<file path="src/rtl/ab_xchg_pkg.sv">
// Shared types for the a/b register-exchange engine.
package ab_xchg_pkg;

    localparam int OP_CNT_W = 16;

    typedef enum logic [1:0] {
        XCHG_HOLD    = 2'd0,
        XCHG_COPY_AB = 2'd1,
        XCHG_COPY_BA = 2'd2,
        XCHG_SWAP    = 2'd3
    } xchg_mode_e;

    typedef enum logic [1:0] {
        ST_IDLE = 2'd0,
        ST_RUN  = 2'd1,
        ST_DONE = 2'd2
    } xchg_state_e;

endpackage

</file>
<file path="src/rtl/ab_xchg_if.sv">
// Register-fabric bus of the exchange engine: writes, command handshake, reads, status.
// Handshake: a command transfers on a rising edge where cmd_valid && cmd_ready.
interface ab_xchg_if
    import ab_xchg_pkg::*;
#(
    parameter int WIDTH = 8,
    parameter int NCH   = 4,
    parameter int CHW   = (NCH > 1) ? $clog2(NCH) : 1
);
    logic                wr_en;
    logic                wr_sel;
    logic [CHW-1:0]      wr_ch;
    logic [WIDTH-1:0]    wr_data;
    logic                cmd_valid;
    logic                cmd_ready;
    logic [1:0]          cmd_mode;
    logic [NCH-1:0]      cmd_mask;
    logic                busy;
    logic                done;
    logic [CHW-1:0]      rd_ch;
    logic [WIDTH-1:0]    rd_a;
    logic [WIDTH-1:0]    rd_b;
    logic [OP_CNT_W-1:0] op_cnt;
    xchg_state_e         state;

    modport master (
        output wr_en, wr_sel, wr_ch, wr_data, cmd_valid, cmd_mode, cmd_mask, rd_ch,
        input  cmd_ready, busy, done, rd_a, rd_b, op_cnt, state
    );

    modport slave (
        input  wr_en, wr_sel, wr_ch, wr_data, cmd_valid, cmd_mode, cmd_mask, rd_ch,
        output cmd_ready, busy, done, rd_a, rd_b, op_cnt, state
    );
endinterface

</file>
<file path="src/rtl/ab_xchg_prio_sel.sv">
// Lowest-set-bit finder: index and one-hot of the lowest pending channel.
module ab_xchg_prio_sel #(
    parameter int NCH = 4,
    parameter int CHW = (NCH > 1) ? $clog2(NCH) : 1
) (
    input  logic [NCH-1:0] mask,
    output logic [CHW-1:0] idx,
    output logic [NCH-1:0] onehot
);
    // Two's-complement trick isolates the lowest set bit.
    assign onehot = mask & (~mask + 1'b1);

    always_comb begin
        idx = '0;
        for (int i = NCH - 1; i >= 0; i--) begin
            if (mask[i]) idx = CHW'(i);
        end
    end
endmodule

</file>
<file path="src/rtl/ab_xchg_engine.sv">
// Multi-channel a/b register exchange engine: applies a runtime transfer mode
// to each masked channel, lowest index first, one channel per clock.
module ab_xchg_engine
    import ab_xchg_pkg::*;
#(
    parameter  int WIDTH = 8,
    parameter  int NCH   = 4,
    localparam int CHW   = (NCH > 1) ? $clog2(NCH) : 1
) (
    input logic     sysclk,
    input logic     rst,
    ab_xchg_if.slave bus
);
    logic [WIDTH-1:0]    a_q [NCH];
    logic [WIDTH-1:0]    b_q [NCH];
    xchg_state_e         state_q;
    xchg_mode_e          mode_q;
    logic [NCH-1:0]      pend_q;
    logic [OP_CNT_W-1:0] op_cnt_q;
    logic                ready_q, busy_q, done_q;

    logic [CHW-1:0]      sel_idx;
    logic [NCH-1:0]      sel_onehot;
    logic [NCH-1:0]      pend_next;
    logic                wr_hit;

    ab_xchg_prio_sel #(.NCH(NCH), .CHW(CHW)) u_prio (
        .mask   (pend_q),
        .idx    (sel_idx),
        .onehot (sel_onehot)
    );

    assign pend_next = pend_q & ~sel_onehot;

    // A write to the channel being processed this cycle loses to the engine.
    assign wr_hit = bus.wr_en && (32'(bus.wr_ch) < NCH) &&
                    !(state_q == ST_RUN && bus.wr_ch == sel_idx);

    always_ff @(posedge sysclk) begin
        if (rst) begin
            for (int i = 0; i < NCH; i++) begin
                a_q[i] <= '0;
                b_q[i] <= '0;
            end
            state_q  <= ST_IDLE;
            mode_q   <= XCHG_HOLD;
            pend_q   <= '0;
            op_cnt_q <= '0;
            ready_q  <= 1'b1;
            busy_q   <= 1'b0;
            done_q   <= 1'b0;
        end else begin
            if (wr_hit) begin
                if (bus.wr_sel) b_q[bus.wr_ch] <= bus.wr_data;
                else            a_q[bus.wr_ch] <= bus.wr_data;
            end
            case (state_q)
                ST_IDLE: begin
                    if (bus.cmd_valid) begin
                        mode_q  <= xchg_mode_e'(bus.cmd_mode);
                        pend_q  <= bus.cmd_mask;
                        ready_q <= 1'b0;
                        if (|bus.cmd_mask) begin
                            state_q <= ST_RUN;
                            busy_q  <= 1'b1;
                        end else begin
                            state_q <= ST_DONE;
                            done_q  <= 1'b1;
                        end
                    end
                end
                ST_RUN: begin
                    case (mode_q)
                        XCHG_COPY_AB: b_q[sel_idx] <= a_q[sel_idx];
                        XCHG_COPY_BA: a_q[sel_idx] <= b_q[sel_idx];
                        XCHG_SWAP: begin
                            a_q[sel_idx] <= b_q[sel_idx];
                            b_q[sel_idx] <= a_q[sel_idx];
                        end
                        default: ;
                    endcase
                    if (mode_q != XCHG_HOLD && op_cnt_q != '1)
                        op_cnt_q <= op_cnt_q + 16'd1;
                    pend_q <= pend_next;
                    if (pend_next == '0) begin
                        state_q <= ST_DONE;
                        busy_q  <= 1'b0;
                        done_q  <= 1'b1;
                    end
                end
                ST_DONE: begin
                    state_q <= ST_IDLE;
                    done_q  <= 1'b0;
                    ready_q <= 1'b1;
                end
                default: begin
                    state_q <= ST_IDLE;
                    ready_q <= 1'b1;
                    busy_q  <= 1'b0;
                    done_q  <= 1'b0;
                end
            endcase
        end
    end

    assign bus.cmd_ready = ready_q;
    assign bus.busy      = busy_q;
    assign bus.done      = done_q;
    assign bus.op_cnt    = op_cnt_q;
    assign bus.state     = state_q;
    assign bus.rd_a      = (32'(bus.rd_ch) < NCH) ? a_q[bus.rd_ch] : '0;
    assign bus.rd_b      = (32'(bus.rd_ch) < NCH) ? b_q[bus.rd_ch] : '0;
endmodule

</file>
<file path="src/flat_wrapper.sv">
// flat-port wrapper written by rule: the top's interface ports become plain ports
module ab_xchg_engine_flat import ab_xchg_pkg::*;
#(
    parameter  int WIDTH = 8,
    parameter  int NCH   = 4,
    localparam int CHW   = (NCH > 1) ? $clog2(NCH) : 1
)
  (sysclk, rst, bus_wr_en, bus_wr_sel, bus_wr_ch, bus_wr_data, bus_cmd_valid, bus_cmd_mode, bus_cmd_mask, bus_rd_ch, bus_cmd_ready, bus_busy, bus_done, bus_rd_a, bus_rd_b, bus_op_cnt, bus_state);
  ab_xchg_if #(.WIDTH(WIDTH), .NCH(NCH), .CHW((2))) bus_i ();
  input logic sysclk;
  input logic rst;
  input wire logic [$bits(bus_i.wr_en)-1:0] bus_wr_en;
  input wire logic [$bits(bus_i.wr_sel)-1:0] bus_wr_sel;
  input wire logic [$bits(bus_i.wr_ch)-1:0] bus_wr_ch;
  input wire logic [$bits(bus_i.wr_data)-1:0] bus_wr_data;
  input wire logic [$bits(bus_i.cmd_valid)-1:0] bus_cmd_valid;
  input wire logic [$bits(bus_i.cmd_mode)-1:0] bus_cmd_mode;
  input wire logic [$bits(bus_i.cmd_mask)-1:0] bus_cmd_mask;
  input wire logic [$bits(bus_i.rd_ch)-1:0] bus_rd_ch;
  output wire logic [$bits(bus_i.cmd_ready)-1:0] bus_cmd_ready;
  output wire logic [$bits(bus_i.busy)-1:0] bus_busy;
  output wire logic [$bits(bus_i.done)-1:0] bus_done;
  output wire logic [$bits(bus_i.rd_a)-1:0] bus_rd_a;
  output wire logic [$bits(bus_i.rd_b)-1:0] bus_rd_b;
  output wire logic [$bits(bus_i.op_cnt)-1:0] bus_op_cnt;
  output wire logic [$bits(bus_i.state)-1:0] bus_state;
  assign bus_i.wr_en = bus_wr_en;
  assign bus_i.wr_sel = bus_wr_sel;
  assign bus_i.wr_ch = bus_wr_ch;
  assign bus_i.wr_data = bus_wr_data;
  assign bus_i.cmd_valid = bus_cmd_valid;
  assign bus_i.cmd_mode = bus_cmd_mode;
  assign bus_i.cmd_mask = bus_cmd_mask;
  assign bus_i.rd_ch = bus_rd_ch;
  assign bus_cmd_ready = bus_i.cmd_ready;
  assign bus_busy = bus_i.busy;
  assign bus_done = bus_i.done;
  assign bus_rd_a = bus_i.rd_a;
  assign bus_rd_b = bus_i.rd_b;
  assign bus_op_cnt = bus_i.op_cnt;
  assign bus_state = bus_i.state;
  ab_xchg_engine #(.WIDTH(WIDTH), .NCH(NCH)) u_core (.sysclk(sysclk), .rst(rst), .bus(bus_i));
endmodule
</file>
<file path="config.mk">
export PLATFORM = asap7
export DESIGN_NAME = ab_xchg_engine_flat
export DESIGN_NICKNAME = d
export VERILOG_FILES = /design/src/rtl/ab_xchg_pkg.sv /design/src/rtl/ab_xchg_if.sv /design/src/rtl/ab_xchg_prio_sel.sv /design/src/rtl/ab_xchg_engine.sv /design/src/flat_wrapper.sv
export SDC_FILE = /design/constraint.sdc
export NUM_CORES = 1
export LEC_CHECK = 0
export BUFFER_PORTS_ARGS = -buffer_cell BUFx2_ASAP7_75t_R
export CORE_UTILIZATION = 30
export CORNER = BC
export CTS_BUF_LIST = BUFx16f_ASAP7_75t_R
export DETAILED_ROUTE_END_ITERATION = 16
export SLEW_MARGIN = 25
export SYNTH_ARGS = -nofsm -noshare
export SYNTH_HDL_FRONTEND = slang
export SYNTH_SLANG_ARGS = --single-unit
</file>
<file path="constraint.sdc">
# times in ps, capacitances in fF
create_clock -name sysclk -period 260 [get_ports sysclk]
set_clock_uncertainty 5 [all_clocks]
set_input_delay 0 -clock sysclk [delete_from_list [all_inputs] [get_ports sysclk]]
set_output_delay 0 -clock sysclk [all_outputs]
set_load 1 [all_outputs]
</file>
==> results of run 1 <==
[layout make-up]
cell class	count	area, µm²
clock buffers	10	3.208
clock inverters	5	0.3208
fillers	1437	195.9
inverters	90	3.966
multi-input cells	503	55.67
flip-flops and latches	91	26.54
well taps	128	3.732
repair buffers	131	10.18
[worst min path at each step]
stage | from | slack (ps) | cells past startpoint | endpoint
2_1_floorplan | bus_wr_data[2] | 3 | 1 | u_core.b_q[3][2]
3_3_place_gp | rst | 13 | 2 | u_core.bus.op_cnt[14]
3_5_place_dp | rst | 14 | 2 | u_core.bus.op_cnt[14]
4_1_cts | bus_cmd_mask[3] | 0.004 | 5 | u_core.pend_q[3]
5_1_grt | bus_wr_data[3] | 3 | 4 | u_core.b_q[3][3]
6_report | bus_cmd_mask[3] | 4 | 5 | u_core.pend_q[3]
[per-stage QoR]
step | setup slack (ps) | power, mW | hold slack [ps] | util [%]
floorplan | 45.17 | 0.8761 | 2.704 | -
global placement | 17.23 | 0.9449 | 13.34 | 32.41
detailed placement | 13.63 | 0.9444 | 13.82 | 32.41
CTS | 15.20 | 1.535 | 0.003820 | 34.59
global route | 8.269 | 1.566 | 3.300 | 34.59
finish | 14.21 | 1.538 | 4.013 | 34.59
[sequential cells by signal, indices dropped and copies added, names as in the netlist]
| name | flops |
|---|---|
| u_core.bus.busy | 1 |
| u_core.bus.op_cnt | 16 |
| u_core.pend_q | 4 |
| u_core.b_q | 32 |
| u_core.bus.state | 2 |
| u_core.a_q | 32 |
| u_core.mode_q | 2 |
| u_core.bus.done | 1 |
| u_core.bus.cmd_ready | 1 |
[repair_timing]
action,in CTS,in global routing
endpoints found under the hold margin,64,0
hold buffers,41,0
setup buffers,0,0
[cell usage after synthesis (2+ instances only)]
cell type  count  area [µm²]
DFFHQNx1      91       26.54
INVx1         88       3.849
AO21x1        56       4.899
AND3x1        54       4.724
BUFx2         52       3.791
OR4x1         44       4.491
NAND2x1       40       3.499
AND2x2        39       3.412
AO221x1       39       5.686
OA211x2       34       3.966
AND4x1        23       2.347
OAI21x1       23       2.683
OA21x2        22       2.245
NOR2x1        21       1.837
AOI21x1       19       2.216
OR3x1         18       1.575
AO222x2       11       1.925
AOI211x1      11       1.925
AO31x2         9       2.100
BUFx3          9      0.7873
AOI221x1       5       1.021
AO32x1         4      0.4666
AND5x1         3      0.3499
OA31x2         3      0.6561
OR2x2          3      0.2624
XNOR2x2        3      0.4811
AO211x2        2      0.4666
INVx2          2      0.1166
NOR3x1         2      0.3208
OA22x2         2      0.2916
OAI22x1        2      0.2916
OR4x2          2      0.2333
[metal layers]
layer  share of wire [%]  global-route usage (%)  vias to the layer above
M1                     -                       -                     2911
M2                    40                   21.11                     4309
M3                    45                   15.54                      661
M4                    12                   2.633                       67
M5                   2.6                   1.937                        2
M6                     0                       0                        0
M7                     0                       0                        -
[worst register-to-register path, stage by stage (launching register included)]
cell and delay [ps]:
DFFHQNx1 60, INVx1 34, OR4x1 36, AND2x2 27
NAND2x1 48, AO31x2 26
[power by group through the flow]
stage | clock, mW | combinational (mW) | sequential (mW)
after global routing | 0.604 | 0.382 | 0.580
final | 0.588 | 0.370 | 0.580
after CTS | 0.589 | 0.365 | 0.581
after detailed placement | 0 | 0.350 | 0.594
after floorplan | 0 | 0.289 | 0.587
after global placement | 0 | 0.351 | 0.594
[cells by family after synthesis]
family / count (synthesis) / share of synthesized area (%)
and+or+nand+nor: 256 / 26.45
AOI/OAI and AO/OA: 242 / 33.93
buffers and inverters: 152 / 9.560
DFF: 91 / 29.19
xor gates and xnor gates: 4 / 0.7218
adders and majority gates: 1 / 0.1444
==> results.cfg, run 1 <==
[timing]
fin_crit_ps = 245.8
worst_pin_slew_ps = 117.2
setup_viol_count_final = 0
post-route-period-util_pct = 94.53
rsz0062_at_grt = no
relSlewSlack_pct = 63.37
setup_tns_ps = 0
hold_violations = 0
drv_slew = 0
max_freq_ghz = 4.069

[pwr]
seqPwrFrac_pct = 37.7
internal_power_mw = 1.068
power_frac_comb_pct = 24.1
power.density_nw_per_um2 = 14840
leakagePower_nw = 65.15
ir_drop_uv = 6166
switchingPower_mw = 0.4692
p_clk_share_pct = 38.2
switching_share_pct = 30.52

[final_layout]
final_common_cell = BUFx2
syn_to_final_growth_pct = 13.99
stdcell_count = 958
layout-drive-gt1-share_pct = 34.34
final_area_um2 = 103.6
final_cell_mix = BUFx2 (100), DFFHQNx1 (91), INVx1 (88)
num_antenna_cells = 0
fin_nets = 849

[clock_network]
clock-root-buffer = BUFx16f
clkTransAtPathRegs_ps = 10
cts_buffers = 9
cts_tree = built
cts_num_sinks = 91
post_cts_resized = 0
htreeDepth = 3
cts_buffer_depth = 2
clk_latency_ps = 40

[worst_setup_path]
setup.worst_path.end_class = flip-flop
worstSetupStartpoint = u_core.pend_q[0]
crit_buf_inv = 1
crit_arrival_ps = 269
endpoint = u_core.a_q[1][1]
r2r_cells = 5
r2r_slack_ps = 14
worst-setup-path-type = flip-flop to flip-flop
worstPathCellList = INVx1 -> OR4x1 -> AND2x2 -> NAND2x1 -> AO31x2
critPathMaxFanout = 10
worstSetupPathDepth = 5
r2r_start = u_core.pend_q[0]
crit_slowest_cell = DFFHQNx1
cp_data_required_time_ps = 283
r2r_end = u_core.a_q[1][1]
critPathTopFamily = simple AND/OR/NAND/NOR gates
slowest_delay_ps = 60
critPathLaunchType = flip-flop

[global_routing]
gr-usage-all-layers_pct = 8.451
grt_pass1_wl_mm = 3.969
grt_pass1_vias = 6890
grt_max_degree = 33
overflow = 0

[die]
die_h_um = 19.41
coreArea_um2 = 299.5
num_rows = 64
die-area_um2 = 376.6
ioPinCount = 60
die_x_um = 19.41
start_util_pct = 30.34

[synthesis]
ys.flop_type = DFFHQNx1
syn_inst = 746
async_flop_share_pct = 0
syn_area_per_cell_um2 = 0.1218
syn_nets = 769
yosysSeqAreaShare_pct = 29.19
synth_warnings = 1
synth-seq-cells = 91
ys_types = 42
syn_area_um2 = 90.89

[outcome]
status = finished, final reports clean

[min_path]
hp-class = input pin to flip-flop

[run]
max_cap_viol_count = 0

[routing]
viasPerCell = 8.299
drtIter0Drc = 240
drt_pass1_iterations = 4
drc = 0
vias = 7950
drt_wl_total_mm = 2.691
avgRoutedWirePerCell_um = 2.809
wl_m4_um = 329
route.m3.wl_mm = 1.215
wl_m2_mm = 1.076
ant_nets = 0

[place]
hpwl_mm = 1.829
port_buffers = 59
gp_congestion = 0.5945
dpl-instance-area_um2 = 97.09
dp.cells = 902
Power figures use the tool's default switching activity.
==> run 2, diff against run 1 <==
ABC_AREA = 1   (was not set)
==> results.cfg, run 2 <==
[clock_network]
cts_tree = built
clock-root-buffer = BUFx16f
clkTransAtPathRegs_ps = 11
htreeDepth = 3
cts_buffer_depth = 2
cts_buffers = 9
clk_latency_ps = 44
cts_num_sinks = 91

[final_layout]
fillers = 1677
layout-drive-gt1-share_pct = 23.41
finish.utilization_pct = 34.92
final_common_cell = NAND2x1
final_cell_mix = NAND2x1 (148), AOI21x1 (119), INVx1 (117)
syn_to_final_growth_pct = 15.40
fin_nets = 1010
num_antenna_cells = 0
final_area_um2 = 114.6

[timing]
hold_ws_ps = -0.6377
setup_viol_count_final = 0
relSlewSlack_pct = 65.12
post-route-period-util_pct = 96.86
setup_tns_ps = 0
drv_slew = 0
worst_pin_slew_ps = 111.6
hold_violations = 3
fin_crit_ps = 251.8
setup_slack_ps = 8.175
rsz0062_at_grt = no
max_freq_ghz = 3.971

[global_routing]
overflow = 0
grt_pass1_wl_mm = 3.722
grt_max_degree = 33
gr-usage-all-layers_pct = 7.238
grt_pass1_vias = 7017

[die]
die_x_um = 20.20
coreArea_um2 = 328.2
die_h_um = 20.20
num_rows = 67
start_util_pct = 30.26
ioPinCount = 60
die-area_um2 = 407.8

[synthesis]
ys_top_cells_by_area = DFFHQNx1 (27%), AOI21x1 (14%), NAND2x1 (13%)
synth_top_cells_by_count = NAND2x1 (148), AOI21x1 (119), INVx1 (117)
synth-seq-cells = 91
syn_area_per_cell_um2 = 0.1121
async_flop_share_pct = 0
syn_inst = 886
ys.flop_type = DFFHQNx1
syn_nets = 909
ys_types = 33
synth.most_common_cell = NAND2x1
yosysSeqAreaShare_pct = 26.72
synth_area_leader_cell = DFFHQNx1
synth_top_area_share_pct = 26.72
syn_area_um2 = 99.32
synth_warnings = 1

[routing]
vias = 7592
drtIter0Drc = 126
viasPerCell = 6.748
drt_wl_total_mm = 2.406
avgRoutedWirePerCell_um = 2.139
ant_nets = 0
drc = 0
drt_pass1_iterations = 4

[worst_setup_path]
worstSetupStartpoint = u_core.pend_q[0]
critPathMaxFanout = 12
critPathLaunchType = flip-flop
setup.worst_path.end_class = flip-flop
crit_arrival_ps = 276
r2r_start = u_core.pend_q[0]
r2r_cells = 11
r2r_slack_ps = 8
r2r_end = u_core.a_q[1][1]
endpoint = u_core.a_q[1][1]
cp_data_required_time_ps = 285
worst-setup-path-type = flip-flop to flip-flop

[pwr]
leakagePower_nw = 70.63
ir_drop_uv = 7623
power.density_nw_per_um2 = 16940

[run]
max_cap_viol_count = 0

[place]
port_buffers = 59
gp_congestion = 0.5624
hpwl_mm = 1.803
dpl-instance-area_um2 = 107.0
pre_cts_ws_ps = 10.84

[min_path]
hp-class = input pin to flip-flop

[outcome]
violations = hold timing
status = finished with violations
==> run 2: final cells by class <==
class | instances | area, µm² | share of cell area, %
repair buffers | 135 | 10.66 | 9.299
clock inverters | 3 | 0.5540 | 0.4834
clock buffers | 12 | 3.849 | 3.358
multi-input cells | 627 | 63.55 | 55.45
well taps | 134 | 3.907 | 3.409
inverters | 123 | 5.540 | 4.834
flip-flops and latches | 91 | 26.55 | 23.17
==> run 2: where the power goes <==
group	internal, mW	total [mW]	switching (mW)
clock network	0.429	0.678	0.250
registers	0.576	0.605	0.0285
logic	0.254	0.659	0.404
==> run 2: worst min-delay path by stage <==
stage,from,to,depth (start not counted)
6_report,bus_cmd_valid,u_core.bus.cmd_ready,5
4_1_cts,bus_wr_data[4],u_core.b_q[1][4],5
3_5_place_dp,bus_wr_data[3],u_core.a_q[1][3],3
5_1_grt,bus_cmd_valid,u_core.bus.cmd_ready,5
3_3_place_gp,bus_wr_data[3],u_core.a_q[1][3],3
2_1_floorplan,bus_wr_data[1],u_core.a_q[1][1],2
==> run 2: cells by family (layout without fill, tap and decap cells) <==
group / count (synthesis) / count (layout) / synth area share, %
DFF: 91 / 91 / 26.72
and+or+nand+nor: 327 / 327 / 31.24
AOI/OAI and AO/OA: 294 / 294 / 31.78
xor gates and xnor gates: 6 / 6 / 0.9689
buffers and inverters: 168 / 273 / 9.292
==> run 2: routing by layer <==
metal  GRT usage [%]  vias up  routed length (µm)
M1                 -     3050                   -
M2             17.94     4197                1056
M6                 0        0                   0
M4             1.778       32                 170
M5             1.167        0                  39
M7                 0        -                   0
M3             14.20      313                1140
==> run 2: critical path, cell delays in order, from the launching register on <==
cell	delay (ps)
DFFHQNx1	57
NAND2x2	25
NOR2x2	15
INVx1	13
BUFx3	23
OA21x2	20
OAI21x1	12
AND2x2	22
NOR2x1	9
AOI21x1	8
BUFx2	15
NAND2x1	7
==> run 2: timing repair <==
| action | in CTS | in global routing |
|---|---|---|
| hold endpoints to repair | 51 | 0 |
| hold buffers | 40 | 0 |
| endpoints found under the setup margin | 0 | 26 |
| setup buffers | 0 | 2 |
| gates resized for setup | 0 | 1 |
==> run 2: stage by stage <==
stage | power, mW | cells
finish | 1.942 | 1125
global route | 1.995 | 1125
CTS | 1.947 | 1123
detailed placement | 1.261 | 1068
global placement | 1.261 | 1068
floorplan | 1.155 | 886
